--- config.mk ---
export PLATFORM = ihp-sg13g2
export DESIGN_NAME = vram_arbiter
export DESIGN_NICKNAME = d
export VERILOG_FILES = /design/src/rtl/vram_arbiter_pkg.sv /design/src/rtl/limit_counter.sv /design/src/rtl/vram_arbiter.sv
export SDC_FILE = /design/constraint.sdc
export NUM_CORES = 1
export LEC_CHECK = 0
export BUFFER_PORTS_ARGS = -buffer_cell sg13g2_buf_2
export CAP_MARGIN = 10
export CORE_MARGIN = 20
export CORE_UTILIZATION = 49
export DETAILED_ROUTE_END_ITERATION = 16
export PLACE_DENSITY = 0.86
export SLEW_MARGIN = 20
export SYNTH_ARGS = -nofsm -noshare
export SYNTH_HDL_FRONTEND = slang
export SYNTH_SLANG_ARGS = --single-unit
--- constraint.sdc ---
create_clock -name clk -period 2.1 [get_ports clk]
set_clock_uncertainty 0.2 [all_clocks]
set_input_delay 0 -clock clk [delete_from_list [all_inputs] [get_ports clk]]
set_output_delay 0 -clock clk [all_outputs]
set_load 0.03 [all_outputs]
--- src/rtl/vram_arbiter_pkg.sv ---
// Shared video package: arbiter state encoding and default VRAM geometry.
//   DEF_ADDR_W   - VRAM word-address width (4096 tile entries)
//   DEF_DATA_W   - VRAM data width
//   DEF_MAX_WAIT - denied CPU cycles in active video before a forced slot
//   arb_state_e  - arbiter priority state
package vram_arbiter_pkg;

  localparam int DEF_ADDR_W   = 12;
  localparam int DEF_DATA_W   = 8;
  localparam int DEF_MAX_WAIT = 15;

  typedef enum logic [1:0] {
    DISP_PRI  = 2'd0,  // active video: display fetches win
    CPU_PRI   = 2'd1,  // blanking: CPU accesses win
    FORCE_CPU = 2'd2   // one-cycle anti-starvation slot for the CPU
  } arb_state_e;

endpackage

--- src/rtl/limit_counter.sv ---
// Saturating up-counter with synchronous clear.
// Ports:
//   clk   - system clock
//   reset - synchronous active-high reset (count -> 0)
//   clr   - synchronous clear, dominates inc
//   inc   - count up by one, holding at LIMIT
//   count - current count
module limit_counter #(
  parameter int WIDTH = 4,
  parameter int LIMIT = 15
) (
  input  logic             clk,
  input  logic             reset,
  input  logic             clr,
  input  logic             inc,
  output logic [WIDTH-1:0] count
);

  localparam logic [WIDTH-1:0] LIMIT_V = WIDTH'(LIMIT);

  logic [WIDTH-1:0] count_r;

  // Counter register: clear wins over increment, increment saturates at LIMIT
  always_ff @(posedge clk) begin
    if (reset) begin
      count_r <= {WIDTH{1'b0}};
    end else if (clr) begin
      count_r <= {WIDTH{1'b0}};
    end else if (inc && (count_r != LIMIT_V)) begin
      count_r <= count_r + WIDTH'(1);
    end else begin
      count_r <= count_r;
    end
  end

  assign count = count_r;

endmodule

--- src/rtl/vram_arbiter.sv ---
// Single-port VRAM arbiter between the display fetch path and the CPU.
// Active video favours the display, blanking favours the CPU, and a CPU
// denied MAX_WAIT consecutive cycles in active video gets a forced slot.
// Ports:
//   clk, reset                      - system clock, synchronous active-high reset
//   blank                           - 1 outside the visible area
//   disp_req/disp_addr              - display read request (held until disp_gnt)
//   disp_gnt/disp_valid/disp_rdata  - display grant, read-data strobe and data
//   cpu_req/cpu_we/cpu_addr/cpu_wdata - CPU request (held until cpu_gnt)
//   cpu_gnt/cpu_rvalid/cpu_rdata    - CPU grant, read-data strobe and data
//   mem_addr/mem_we/mem_wdata       - VRAM command (same cycle as the grant)
//   mem_rdata                       - VRAM read data, one cycle after command
module vram_arbiter
  import vram_arbiter_pkg::*;
#(
  parameter int ADDR_W   = DEF_ADDR_W,
  parameter int DATA_W   = DEF_DATA_W,
  parameter int MAX_WAIT = DEF_MAX_WAIT
) (
  input  logic              clk,
  input  logic              reset,
  input  logic              blank,
  input  logic              disp_req,
  input  logic [ADDR_W-1:0] disp_addr,
  output logic              disp_gnt,
  output logic              disp_valid,
  output logic [DATA_W-1:0] disp_rdata,
  input  logic              cpu_req,
  input  logic              cpu_we,
  input  logic [ADDR_W-1:0] cpu_addr,
  input  logic [DATA_W-1:0] cpu_wdata,
  output logic              cpu_gnt,
  output logic              cpu_rvalid,
  output logic [DATA_W-1:0] cpu_rdata,
  output logic [ADDR_W-1:0] mem_addr,
  output logic              mem_we,
  output logic [DATA_W-1:0] mem_wdata,
  input  logic [DATA_W-1:0] mem_rdata
);

  localparam int CNT_W = $clog2(MAX_WAIT + 1);
  // Count value at which one more denial makes the counter reach MAX_WAIT.
  localparam logic [CNT_W-1:0] WAIT_LAST = CNT_W'(MAX_WAIT - 1);

  arb_state_e        state_r;
  arb_state_e        state_nxt_s;
  logic              disp_gnt_s;
  logic              cpu_gnt_s;
  logic              wait_inc_s;
  logic              wait_clr_s;
  logic              wait_hit_s;
  logic [CNT_W-1:0]  wait_cnt_s;
  logic              disp_valid_r;
  logic              cpu_rvalid_r;
  logic [ADDR_W-1:0] addr_hold_r;
  logic [DATA_W-1:0] wdata_hold_r;
  logic [ADDR_W-1:0] mem_addr_s;
  logic [DATA_W-1:0] mem_wdata_s;
  logic              mem_we_s;

  // Wait counter tracks consecutive denied CPU cycles in active video.
  assign wait_inc_s = cpu_req & ~cpu_gnt_s & ~blank;
  assign wait_clr_s = cpu_gnt_s | ~cpu_req | blank;
  // The counter reaches MAX_WAIT at this edge, so the forced slot is the
  // very next cycle: a CPU denied MAX_WAIT times is granted on try MAX_WAIT+1.
  assign wait_hit_s = wait_inc_s && (wait_cnt_s == WAIT_LAST);

  limit_counter #(
    .WIDTH (CNT_W),
    .LIMIT (MAX_WAIT)
  ) u_wait_cnt (
    .clk   (clk),
    .reset (reset),
    .clr   (wait_clr_s),
    .inc   (wait_inc_s),
    .count (wait_cnt_s)
  );

  // State register: reset lands in CPU priority
  always_ff @(posedge clk) begin
    if (reset) begin
      state_r <= CPU_PRI;
    end else begin
      state_r <= state_nxt_s;
    end
  end

  // Next-state: follow blank, except a starved CPU diverts DISP_PRI to FORCE_CPU
  always_comb begin
    state_nxt_s = blank ? CPU_PRI : DISP_PRI;
    case (state_r)
      DISP_PRI: begin
        if (wait_hit_s) begin
          state_nxt_s = FORCE_CPU;
        end else begin
          state_nxt_s = blank ? CPU_PRI : DISP_PRI;
        end
      end
      CPU_PRI:   state_nxt_s = blank ? CPU_PRI : DISP_PRI;
      FORCE_CPU: state_nxt_s = blank ? CPU_PRI : DISP_PRI;
      default:   state_nxt_s = CPU_PRI;
    endcase
  end

  // Grant decode from the registered state; FORCE_CPU grants like CPU_PRI
  // because it only differs in how it was entered and that it lasts one cycle.
  always_comb begin
    disp_gnt_s = 1'b0;
    cpu_gnt_s  = 1'b0;
    case (state_r)
      DISP_PRI: begin
        disp_gnt_s = disp_req;
        cpu_gnt_s  = cpu_req & ~disp_req;
      end
      CPU_PRI, FORCE_CPU: begin
        cpu_gnt_s  = cpu_req;
        disp_gnt_s = disp_req & ~cpu_req;
      end
      default: begin
        disp_gnt_s = 1'b0;
        cpu_gnt_s  = 1'b0;
      end
    endcase
  end

  // Read strobes and last-issued command; reset drops any read in flight
  always_ff @(posedge clk) begin
    if (reset) begin
      disp_valid_r <= 1'b0;
      cpu_rvalid_r <= 1'b0;
      addr_hold_r  <= {ADDR_W{1'b0}};
      wdata_hold_r <= {DATA_W{1'b0}};
    end else begin
      disp_valid_r <= disp_gnt_s;
      cpu_rvalid_r <= cpu_gnt_s & ~cpu_we;
      if (cpu_gnt_s) begin
        addr_hold_r  <= cpu_addr;
        wdata_hold_r <= cpu_wdata;
      end else if (disp_gnt_s) begin
        addr_hold_r  <= disp_addr;
        wdata_hold_r <= wdata_hold_r;
      end else begin
        addr_hold_r  <= addr_hold_r;
        wdata_hold_r <= wdata_hold_r;
      end
    end
  end

  // VRAM command mux: granted port's command this cycle, otherwise hold
  always_comb begin
    mem_addr_s  = addr_hold_r;
    mem_wdata_s = wdata_hold_r;
    mem_we_s    = 1'b0;
    if (reset) begin
      mem_addr_s  = {ADDR_W{1'b0}};
      mem_wdata_s = {DATA_W{1'b0}};
      mem_we_s    = 1'b0;
    end else if (cpu_gnt_s) begin
      mem_addr_s  = cpu_addr;
      mem_wdata_s = cpu_wdata;
      mem_we_s    = cpu_we;
    end else if (disp_gnt_s) begin
      mem_addr_s  = disp_addr;
      mem_wdata_s = wdata_hold_r;
      mem_we_s    = 1'b0;
    end else begin
      mem_addr_s  = addr_hold_r;
      mem_wdata_s = wdata_hold_r;
      mem_we_s    = 1'b0;
    end
  end

  // Everything is forced low while reset is high, including the registered
  // strobes, so a read granted just before reset never surfaces.
  assign disp_gnt   = disp_gnt_s & ~reset;
  assign cpu_gnt    = cpu_gnt_s & ~reset;
  assign disp_valid = disp_valid_r & ~reset;
  assign cpu_rvalid = cpu_rvalid_r & ~reset;
  assign disp_rdata = reset ? {DATA_W{1'b0}} : mem_rdata;
  assign cpu_rdata  = reset ? {DATA_W{1'b0}} : mem_rdata;
  assign mem_addr   = mem_addr_s;
  assign mem_wdata  = mem_wdata_s;
  assign mem_we     = mem_we_s;

endmodule

==> results of run 1 <==
-- worst max path at each step --
stage / slack [ps] / start / endpoint
finish: 190 / cpu_req / addr_hold_r[4]
global route: 80 / state_r[1] / addr_hold_r[9]
CTS: 300 / state_r[0] / addr_hold_r[7]
detailed placement: 670 / state_r[0] / mem_addr[1]
global placement: 710 / state_r[1] / mem_addr[9]
floorplan: 510 / state_r[0] / addr_hold_r[10]
-- what timing repair did --
item,4_1_cts,5_1_grt
setup endpoints to repair,0,0
endpoints found under the hold margin,28,0
hold buffers,44,0
-- worst min-delay path: stages --
cell and delay (ps):
buf_2 60, nor2b_1 70, buf_2 110
-- power by group through the flow --
stage | registers (mW) | clock network (mW) | logic [mW]
2_1_floorplan | 0.764 | 0 | 0.101
3_3_place_gp | 0.764 | 0 | 0.173
3_5_place_dp | 0.765 | 0 | 0.175
4_1_cts | 0.755 | 0.199 | 0.232
5_1_grt | 0.757 | 0.223 | 0.259
6_report | 0.756 | 0.209 | 0.245
-- cell type report --
cell class | count | share of cell area [%]
clock buffer | 5 | 1.70
inverter | 4 | 0.511
multi-input combinational | 112 | 23.2
sequential | 28 | 32.2
tie | 28 | 4.77
timing repair buffer | 144 | 37.6
-- state kept, by name, indices dropped and copies added, names as in the netlist --
register and cells:
u_wait_cnt.count 4, wdata_hold_r 8, addr_hold_r 12, cpu_rvalid_r 1
state_r 2, disp_valid_r 1
-- per-stage QoR --
step | power, mW | hold slack, ps | instances
after floorplan | 0.865 | -142 | 191
after global placement | 0.937 | -71.0 | 272
after detailed placement | 0.940 | -70.2 | 272
after CTS | 1.19 | 38.5 | 321
after global routing | 1.24 | 45.0 | 321
final | 1.21 | 37.4 | 321
-- cell families after synthesis --
kind of cell    share of synthesized area [%]
flops                                    54.2
buf+inv                                  6.45
compound gates                           9.18
simple gates                             29.9
other cells                             0.287
-- layer usage --
metal	vias to the layer above	global-route usage [%]	part of all wire [%]
Metal4	0	0.706	7.2
Metal3	98	12.9	40
Metal1	869	-	-
Metal5	-	0	0
Metal2	860	27.5	53
-- layout by cell type (no fill, tap or decap), drive strengths merged, types with 11 or more instances in the layout --
cell type    count
o21ai           11
tiehi           28
nand3           12
nor4            13
nor3            15
dlygate4sd3     44
nor2            30
buf            105
dfrbpq          28
a21oi           14
==> results.ini, run 1 <==
[run_status]
status = complete, no violations

[timing]
fin_crit_sh_pct = 90.9
slew_headroom_pct = 85.3
fin_crit_ps = 1910
final_max_slew_viol_count = 0
setup_viol = 0
drv_fanout = 0
finalHoldViolCount = 0
max_freq_mhz = 524
worst_pin_slew_ps = 370
fin_ws_ps = 192
rsz0062_at_grt = no
tns_ps = 0

[yosys]
synthMostInstantiatedCell = nor2_1
ys_ff_latch = 28
yosys-top-cells-area = dfrbpq_1, nor2_1, nor4_1, nor3_1, buf_1
synth_ff_type = dfrbpq_1
avgSynthCellArea_um2 = 15.4
synth.top_cell.area_share_pct = 54.2
yosys_warnings = 1
yosys.area.top_type = dfrbpq_1
synth_cell_type_count = 17
syn_inst = 164
seq_area_frac_synth_pct = 54.2
syn_area_um2 = 2530
synth_common_cells = nor2_1, dfrbpq_1, buf_1

[critical_path]
path_cells = dlygate4sd3_1 -> buf_2 -> a21oi_1 -> o21ai_1 -> buf_1 -> nor2_1 -> nor4_1 -> dlygate4sd3_1
end_kind = flop
worstSetupPathType = in2reg
path_max_fanout = 8
critical_path_arrival_ps = 1800
r2r-end = addr_hold_r[4]
r2r_start = state_r[1]
ff2ff_setup_slack_ps = 200
critPathTopFamily = buffers and inverters
cp_slowest_cell = dlygate4sd3_1
path_depth = 8
critPathMaxStageDelay_ps = 440
crit_required_ps = 1990
crit_top_cell = dlygate4sd3_1
worstSetupStartpointType = input port
reg2reg_depth = 6
path_buf_inv = 4

[floorplanning]
io_pins = 87
num_rows = 18
nWellTaps = 0
die_w_um = 112
die_h_um = 112
die_area_um2 = 12500
core_area_um2 = 4870
start_util_pct = 52.0

[hold_path]
min-delay-start = mem_rdata[0]
hold_path.class = in2out
holdPathEnd = cpu_rdata[0]
whs_path_depth = 3

[power]
p_sw_mw = 0.255
power_leakage_nw = 78.6
power_density_nw_per_um2 = 284
comb_power_share_pct = 20.2
vdd_drop_max_mv = 1.99
switching_share_pct = 21.0
power_frac_seq_pct = 62.5
intPower_mw = 0.955
clkPwrFrac_pct = 17.3

[global_route]
grt_usage_pct = 9.73
antenna_found_initial = 0
overflow = 0
grt_pass1_vias = 1772
grt_max_degree = 9
grt_pass1_wl_mm = 13.0

[detailed_routing]
wl_metal2_mm = 4.70
drc = 0
wl_per_cell_um = 27.8
dr_wl_metal3_mm = 3.57
antenna_left = 0
num_vias = 1827
first_pass_iters = 4
dr_wl_metal4_um = 638
drtIter0Drc = 146
wirelength_mm = 8.91
avgViaCountPerCell = 5.69

[clock_network]
cts_tree = done
clock_path_buffers = 2
post_cts.repair.setup_buffers = 0
numClockSinks = 28
cts_buffers = 5
clock_latency_ps = 190
h-tree-depth = 2
root_buffer = buf_4
cts_resized = 0
clk_pin_slew_ps = 50

[job]
cap_violations = 0

[placed_design]
place_hpwl_mm = 5.47
dpl_cell_area_um2 = 3470
io_buffers = 86
place_ws_ps = 668
gp_congestion = 0.604

[cells_and_area]
nets = 369
multiInputGateArea_um2 = 989
seqCellArea_um2 = 1370
syn_to_final_growth_pct = 68.2
num_antenna_cells = 0
fin_area_um2 = 4260
fillers = 160
finish.utilization_pct = 87.5
drive_above_1_share_pct = 28.7

Power figures use the tool's default switching activity.
==> run 2, diff against run 1 <==
--- a/config.mk
+++ b/config.mk
@@ -5,12 +5,12 @@
 export SDC_FILE = /design/constraint.sdc
 export NUM_CORES = 1
 export LEC_CHECK = 0
-export BUFFER_PORTS_ARGS = -buffer_cell sg13g2_buf_2
 export CAP_MARGIN = 10
 export CORE_MARGIN = 20
-export CORE_UTILIZATION = 49
+export CORE_UTILIZATION = 60
 export DETAILED_ROUTE_END_ITERATION = 16
-export PLACE_DENSITY = 0.86
+export DONT_BUFFER_PORTS = 1
+export PLACE_DENSITY = 0.79
 export SLEW_MARGIN = 20
 export SYNTH_ARGS = -nofsm -noshare
 export SYNTH_HDL_FRONTEND = slang
==> results.ini, run 2 <==
[yosys]
synth_common_cells = nor2_1, dfrbpq_1, buf_1  ; unchanged
synth_cell_type_count = 17  ; unchanged
yosys-top-cells-area = dfrbpq_1, nor2_1, nor4_1, nor3_1, buf_1  ; unchanged
avgSynthCellArea_um2 = 15.4  ; unchanged
syn_area_um2 = 2530  ; unchanged
seq_area_frac_synth_pct = 54.2  ; unchanged
synth_ff_type = dfrbpq_1  ; unchanged
yosys.area.top_type = dfrbpq_1  ; unchanged
synth.top_cell.area_share_pct = 54.2  ; unchanged
syn_inst = 164  ; unchanged
yosys_warnings = 1  ; unchanged
synthMostInstantiatedCell = nor2_1  ; unchanged
ys_ff_latch = 28  ; unchanged

[placed_design]
gp_congestion = 0.555  ; was 0.604
dpl_cell_area_um2 = 2800  ; was 3470 um2
io_buffers = 0  ; was 86
place_hpwl_mm = 4.76  ; was 5.47 mm

[floorplanning]
die_h_um = 105  ; was 112 um
num_rows = 16  ; was 18
start_util_pct = 65.1  ; was 52.0%
die_w_um = 105  ; was 112 um
io_pins = 87  ; unchanged

[run_status]
failed_stage = global routing
status = stopped before the end  ; was complete, no violations
error_line = [ERROR DPL-0033] detailed placement checks failed during check placement.

[timing]
grt-worst-endpoint = mem_wdata[3]
endpoint_type = output port

[clock_network]
root_buffer = buf_2  ; was buf_4
h-tree-depth = 2  ; unchanged
post_cts.repair.setup_buffers = 0  ; unchanged
cts_buffers = 5  ; unchanged
numClockSinks = 28  ; unchanged
clock_path_buffers = 2  ; unchanged

[global_route]
antenna_found_initial = 0
grt_max_degree = 36

-- run 2: cell families after synthesis --
family          Yosys count  synth area share [%]
flops                    28                  54.2
simple gates             87                  29.9
other cells               1                 0.287
compound gates           25                  9.18
buf+inv                  23                  6.45
-- run 2: repair_timing --
action,in CTS
hold buffers,53
setup endpoints to repair,0
resized for setup,0
endpoints found under the hold margin,66
-- run 2: per-stage QoR --
stage / std cells / utilization, % / worst slack, ps
CTS: 259 / 95.3 / 65.4
detailed placement: 201 / 71.9 / 452
global placement: 201 / 71.9 / 610
floorplan: 191 / - / 507
==> run 3, diff against run 2 <==
--- a/config.mk
+++ b/config.mk
@@ -6,11 +6,11 @@
 export NUM_CORES = 1
 export LEC_CHECK = 0
 export CAP_MARGIN = 10
-export CORE_MARGIN = 20
-export CORE_UTILIZATION = 60
+export CORE_AREA = 20 20 111 114
 export DETAILED_ROUTE_END_ITERATION = 16
+export DIE_AREA = 0 0 131 134
 export DONT_BUFFER_PORTS = 1
-export PLACE_DENSITY = 0.79
+export PLACE_DENSITY_LB_ADDON = 0.15
 export SLEW_MARGIN = 20
 export SYNTH_ARGS = -nofsm -noshare
 export SYNTH_HDL_FRONTEND = slang
==> results.ini, run 3 (synthesis gave the netlist of run 1 again) <==
[run_status]
status = finished, violations left  ; was stopped before the end
violations = negative hold slack

[critical_path]
cp_slowest_cell = dlygate4sd3_1
worstSetupStartpointType = flop
path_cells = and2_1 -> a21oi_1 -> buf_1 -> nor2_1 -> nor4_1 -> dlygate4sd3_1
startpoint = state_r[0]
critical_path_arrival_ps = 1800
critPathMaxStageDelay_ps = 440
end_kind = flop
reg2reg_depth = 6
crit_end = addr_hold_r[4]
worstSetupPathType = reg2reg
r2r-end = addr_hold_r[4]
crit_required_ps = 1990
path_max_fanout = 8
r2r_start = state_r[0]
ff2ff_setup_slack_ps = 190

[global_route]
overflow = 0
antenna_found_initial = 0
grt_usage_pct = 5.72
grt_pass1_vias = 1452
grt_max_degree = 36
grt_pass1_wl_mm = 10.7

[timing]
rsz0062_at_grt = no
max_freq_mhz = 523
fin_crit_ps = 1910
drv_fanout = 0
fin_crit_sh_pct = 91.0
finalHoldViolCount = 5
tns_ps = 0
worst_pin_slew_ps = 565
setup_viol = 0
slew_headroom_pct = 77.5
final_max_slew_viol_count = 0
holdWs_ps = -2.30

[cells_and_area]
num_antenna_cells = 0
finish.utilization_pct = 45.6
largest_reg_flops = 12
fillers = 519
regMostFlops = addr_hold_r
final_cell_mix = dlygate4sd3_1, buf_1, nor2_1, dfrbpq_1, tiehi
nets = 313
fin_area_um2 = 3750
fin_cells = 265
syn_to_final_growth_pct = 48.2
drive_above_1_share_pct = 2.64
layout_commonest_cell = dlygate4sd3_1

[clock_network]
clk_pin_slew_ps = 50
clock_path_buffers = 2  ; unchanged
numClockSinks = 28  ; unchanged
cts_resized = 0  ; unchanged
cts_buffers = 5  ; unchanged
cts_tree = done
h-tree-depth = 2  ; unchanged
clock_latency_ps = 200
root_buffer = buf_4  ; was buf_2

[floorplanning]
nWellTaps = 0
num_rows = 24  ; was 16
io_pins = 87  ; unchanged
die_area_um2 = 17600
start_util_pct = 30.8  ; was 65.1%
die_w_um = 131  ; was 105 um
die_h_um = 134  ; was 105 um
core_area_um2 = 8230

[detailed_routing]
wirelength_mm = 7.45
wl_per_cell_um = 28.1
num_vias = 1448
avgViaCountPerCell = 5.46
drtIter0Drc = 78
first_pass_iters = 4
drc = 0
antenna_left = 0

[hold_path]
whs_path_depth = 1
hold_path.class = in2out

[job]
cap_violations = 0

[power]
power_density_nw_per_um2 = 308
power_leakage_nw = 299
p_total_mw = 1.16
vdd_drop_max_mv = 1.39

[placed_design]
post-place-cells = 202  ; was 201
io_buffers = 0  ; unchanged
place_hpwl_mm = 5.05  ; was 4.76 mm
gp_congestion = 0.596  ; was 0.555
dpl_cell_area_um2 = 2810  ; was 2800 um2

[run 3: cell type report]
class | count | area (um2) | area share (%)
multi-input cells | 112 | 989 | 26.4
tie cells | 28 | 203 | 5.42
clock buffers | 5 | 72.6 | 1.93
inverters | 4 | 21.8 | 0.580
flip-flops and latches | 28 | 1370 | 36.6
repair buffers | 88 | 1090 | 29.2
[run 3: worst min-delay path by stage]
| stage | slack, ps | end | from |
|---|---|---|---|
| after floorplan | -140 | cpu_rvalid_r | cpu_we |
| after global placement | -140 | cpu_rvalid_r | cpu_we |
| after detailed placement | -140 | cpu_rvalid_r | cpu_we |
| after CTS | 1 | cpu_rdata[3] | mem_rdata[3] |
| after global routing | 5 | disp_rdata[3] | mem_rdata[3] |
| final | -2 | cpu_rdata[3] | mem_rdata[3] |
[run 3: through the flow]
step / setup WS, ps / hold slack [ps]
final: 190 / -2.30
after global routing: 56.4 / 4.94
after CTS: 134 / 1.30
after detailed placement: 513 / -140
after global placement: 614 / -140
after floorplan: 507 / -142
[run 3: worst max-delay path: cells and delay by family (launching register included)]
family / cells / cell delay (ps)
buffers and inverters: 2 / 660
AND/OR/NAND/NOR: 3 / 400
flip-flops: 1 / 220
AO/OA/AOI/OAI: 1 / 320
[run 3: power by group]
| group | total (mW) | internal (mW) | switching, mW |
|---|---|---|---|
| clock network | 0.202 | 0.0883 | 0.114 |
| logic | 0.199 | 0.0898 | 0.109 |
| registers | 0.755 | 0.750 | 0.00498 |
| total | 1.16 | 0.928 | 0.228 |
[run 3: timing repair]
item	CTS	global route
endpoints found under the hold margin	61	0
setup endpoints to repair	0	1
hold buffers	50	0
setup buffers	0	2
[run 3: metal layers]
metal   global-route usage, %  vias up  wire, um  part of all wire, %
Metal4                      0        0       120                  1.6
Metal2                   15.5      655      4280                   57
Metal3                   8.41       34      3050                   41
Metal1                      -      759         -                    -
Metal5                      0        -         0                    0
==> run 4, diff against run 3 <==
--- a/config.mk
+++ b/config.mk
@@ -10,8 +10,8 @@
 export DETAILED_ROUTE_END_ITERATION = 16
 export DIE_AREA = 0 0 131 134
 export DONT_BUFFER_PORTS = 1
+export GPL_TIMING_DRIVEN = 0
 export PLACE_DENSITY_LB_ADDON = 0.15
-export SLEW_MARGIN = 20
 export SYNTH_ARGS = -nofsm -noshare
 export SYNTH_HDL_FRONTEND = slang
 export SYNTH_SLANG_ARGS = --single-unit
==> results.ini, run 4 (synthesis gave the netlist of run 1 again) <==
[run_status]
status = complete, no violations  ; was finished, violations left

[floorplanning]
core_area_um2 = 8230  ; unchanged
nWellTaps = 0  ; unchanged
io_pins = 87  ; unchanged
die_area_um2 = 17600  ; unchanged
start_util_pct = 30.8  ; unchanged
die_h_um = 134  ; unchanged
num_rows = 24  ; unchanged
die_w_um = 131  ; unchanged

[cells_and_area]
final_cell_mix = dlygate4sd3_1, nor2_1, buf_1, dfrbpq_1, tiehi  ; was dlygate4sd3_1, buf_1, nor2_1, dfrbpq_1, tiehi
regMostFlops = addr_hold_r  ; unchanged
fillers = 494  ; was 519
largest_reg_flops = 12  ; unchanged
nets = 303  ; was 313
num_antenna_cells = 0  ; unchanged
fin_cells = 255  ; was 265
layout_commonest_cell = dlygate4sd3_1  ; unchanged
finish.utilization_pct = 45.2  ; was 45.6%
drive_above_1_share_pct = 5.49  ; was 2.64%
syn_to_final_growth_pct = 47.0  ; was 48.2%

[clock_network]
clock_path_buffers = 2  ; unchanged
h-tree-depth = 2  ; unchanged
numClockSinks = 28  ; unchanged
clock_latency_ps = 200  ; about the same
root_buffer = buf_4  ; unchanged
clk_pin_slew_ps = 50  ; about the same
cts_buffers = 5  ; unchanged
cts_tree = done  ; unchanged
post_cts.repair.setup_buffers = 0  ; unchanged

[critical_path]
end_kind = flop  ; unchanged
critical_path_arrival_ps = 1680  ; was 1800 ps
crit_required_ps = 1790  ; was 1990 ps
path_max_fanout = 8  ; unchanged
r2r_start = state_r[0]  ; unchanged
worstSetupPathType = reg2reg  ; unchanged
ff2ff_setup_slack_ps = 120  ; was 190 ps
reg2reg_depth = 6  ; unchanged
worstSetupStartpointType = flop  ; unchanged
r2r-end = addr_hold_r[1]  ; was addr_hold_r[4]

[power]
power_density_nw_per_um2 = 308  ; about the same
switching_share_pct = 20.0  ; was 19.7%
clkPwrFrac_pct = 17.6  ; was 17.5%
vdd_drop_max_mv = 2.16  ; was 1.39 mV
comb_power_share_pct = 16.4  ; was 17.2%
intPower_mw = 0.915  ; was 0.928 mW
power_leakage_nw = 305  ; was 299 nW
power_frac_seq_pct = 66.0  ; was 65.3%
p_sw_mw = 0.229  ; was 0.228 mW

[placed_design]
io_buffers = 0  ; unchanged
post-place-cells = 203  ; was 202
gp_congestion = 0.646  ; was 0.596
place_hpwl_mm = 5.83  ; was 5.05 mm

[timing]
worst_pin_slew_ps = 712  ; was 565 ps
final_max_slew_viol_count = 0  ; unchanged
setup_viol = 0  ; unchanged
slew_headroom_pct = 71.6  ; was 77.5%
fin_crit_sh_pct = 94.5  ; was 91.0%
holdWs_ps = 6.19  ; was -2.30 ps
fin_crit_ps = 1980  ; was 1910 ps
finalHoldViolCount = 0  ; was 5
drv_fanout = 0  ; unchanged
max_freq_mhz = 504  ; was 523 MHz

[global_route]
antenna_found_initial = 0  ; unchanged
grt_max_degree = 9  ; was 36
grt_pass1_wl_mm = 11.2  ; was 10.7 mm
grt_usage_pct = 5.92  ; was 5.72%
grt_pass1_vias = 1493  ; was 1452
overflow = 0  ; unchanged

[detailed_routing]
drc = 0  ; unchanged
antenna_left = 0  ; unchanged
num_vias = 1416  ; was 1448
drtIter0Drc = 88  ; was 78
wl_per_cell_um = 29.3  ; was 28.1 um
first_pass_iters = 4  ; unchanged
avgViaCountPerCell = 5.55  ; was 5.46
dr_wl_metal4_um = 116  ; was 120 um
dr_wl_metal3_mm = 3.30  ; was 3.05 mm
wirelength_mm = 7.46  ; was 7.45 mm
wl_metal2_mm = 4.05  ; was 4.28 mm

[hold_path]
holdPathEnd = addr_hold_r[2]  ; was cpu_rdata[3]
min-delay-start = disp_req  ; was mem_rdata[3]
hold_path.class = in2reg  ; was in2out
whs_path_depth = 3  ; was 1

[job]
cap_violations = 0  ; unchanged

run 4: changes by cell type in the layout (fill, tap and decap cells not counted):
cell           previous run  this run
dlygate4sd3_1            50        47
buf_2                     1         2
buf_1                    37        29
nor4_1                   13         7
nor4_2                    0         6
run 4: final cells by class:
cell class / instances / area (um2) / share of cell area [%]
tie: 28 / 203 / 5.46
sequential: 28 / 1370 / 36.9
multi-input combinational: 112 / 1050 / 28.3
timing repair buffer: 59 / 855 / 23.0
buffer: 19 / 142 / 3.80
clock buffer: 5 / 72.6 / 1.95
inverter: 4 / 21.8 / 0.585
run 4: what timing repair did:
action / in CTS / in global routing
endpoints found under the hold margin: 46 / 0
hold buffers: 47 / 0
gates resized for setup: 0 / 6
setup endpoints to repair: 0 / 7
run 4: critical path, stage by stage (launching register included):
cell	delay [ps]
dfrbpq_1	210
or2_1	130
o21ai_1	160
buf_2	140
buf_1	170
nor3_1	70
nor4_1	590
run 4: power by group through the flow:
stage               Sequential [mW]  Clock [mW]  Combinational [mW]
finish                        0.755       0.201               0.187
global route                  0.755       0.226               0.203
CTS                           0.755       0.209               0.184
detailed placement            0.765           0               0.129
global placement              0.765           0               0.122
floorplan                     0.764           0               0.101
run 4: worst max-delay path by stage:
stage,from,endpoint,slack (ps),cells after the start
3_3_place_gp,state_r[0],addr_hold_r[3],160,5
3_5_place_dp,state_r[1],addr_hold_r[10],50,6
6_report,state_r[0],addr_hold_r[1],120,6
5_1_grt,state_r[0],addr_hold_r[3],-2,6
4_1_cts,state_r[1],addr_hold_r[10],40,6
2_1_floorplan,state_r[0],addr_hold_r[10],510,5
run 4: metal layers:
metal | global-route usage, % | share of wire (%)
Metal2 | 15.0 | 54
Metal3 | 9.33 | 44
Metal4 | 0.165 | 1.6
Metal5 | 0 | 0
run 4: stage by stage:
step                      worst slack [ps]  power (mW)  instance area [um2]  setup TNS (ps)
after CTS                             35.8        1.15                 3650               0
after global routing                 -2.11        1.18                 3720           -2.11
final                                  116        1.14                 3720               0
after global placement                 158       0.887                 2730               0
after floorplan                        507       0.865                 2730               0
after detailed placement              50.0       0.895                 2810               0
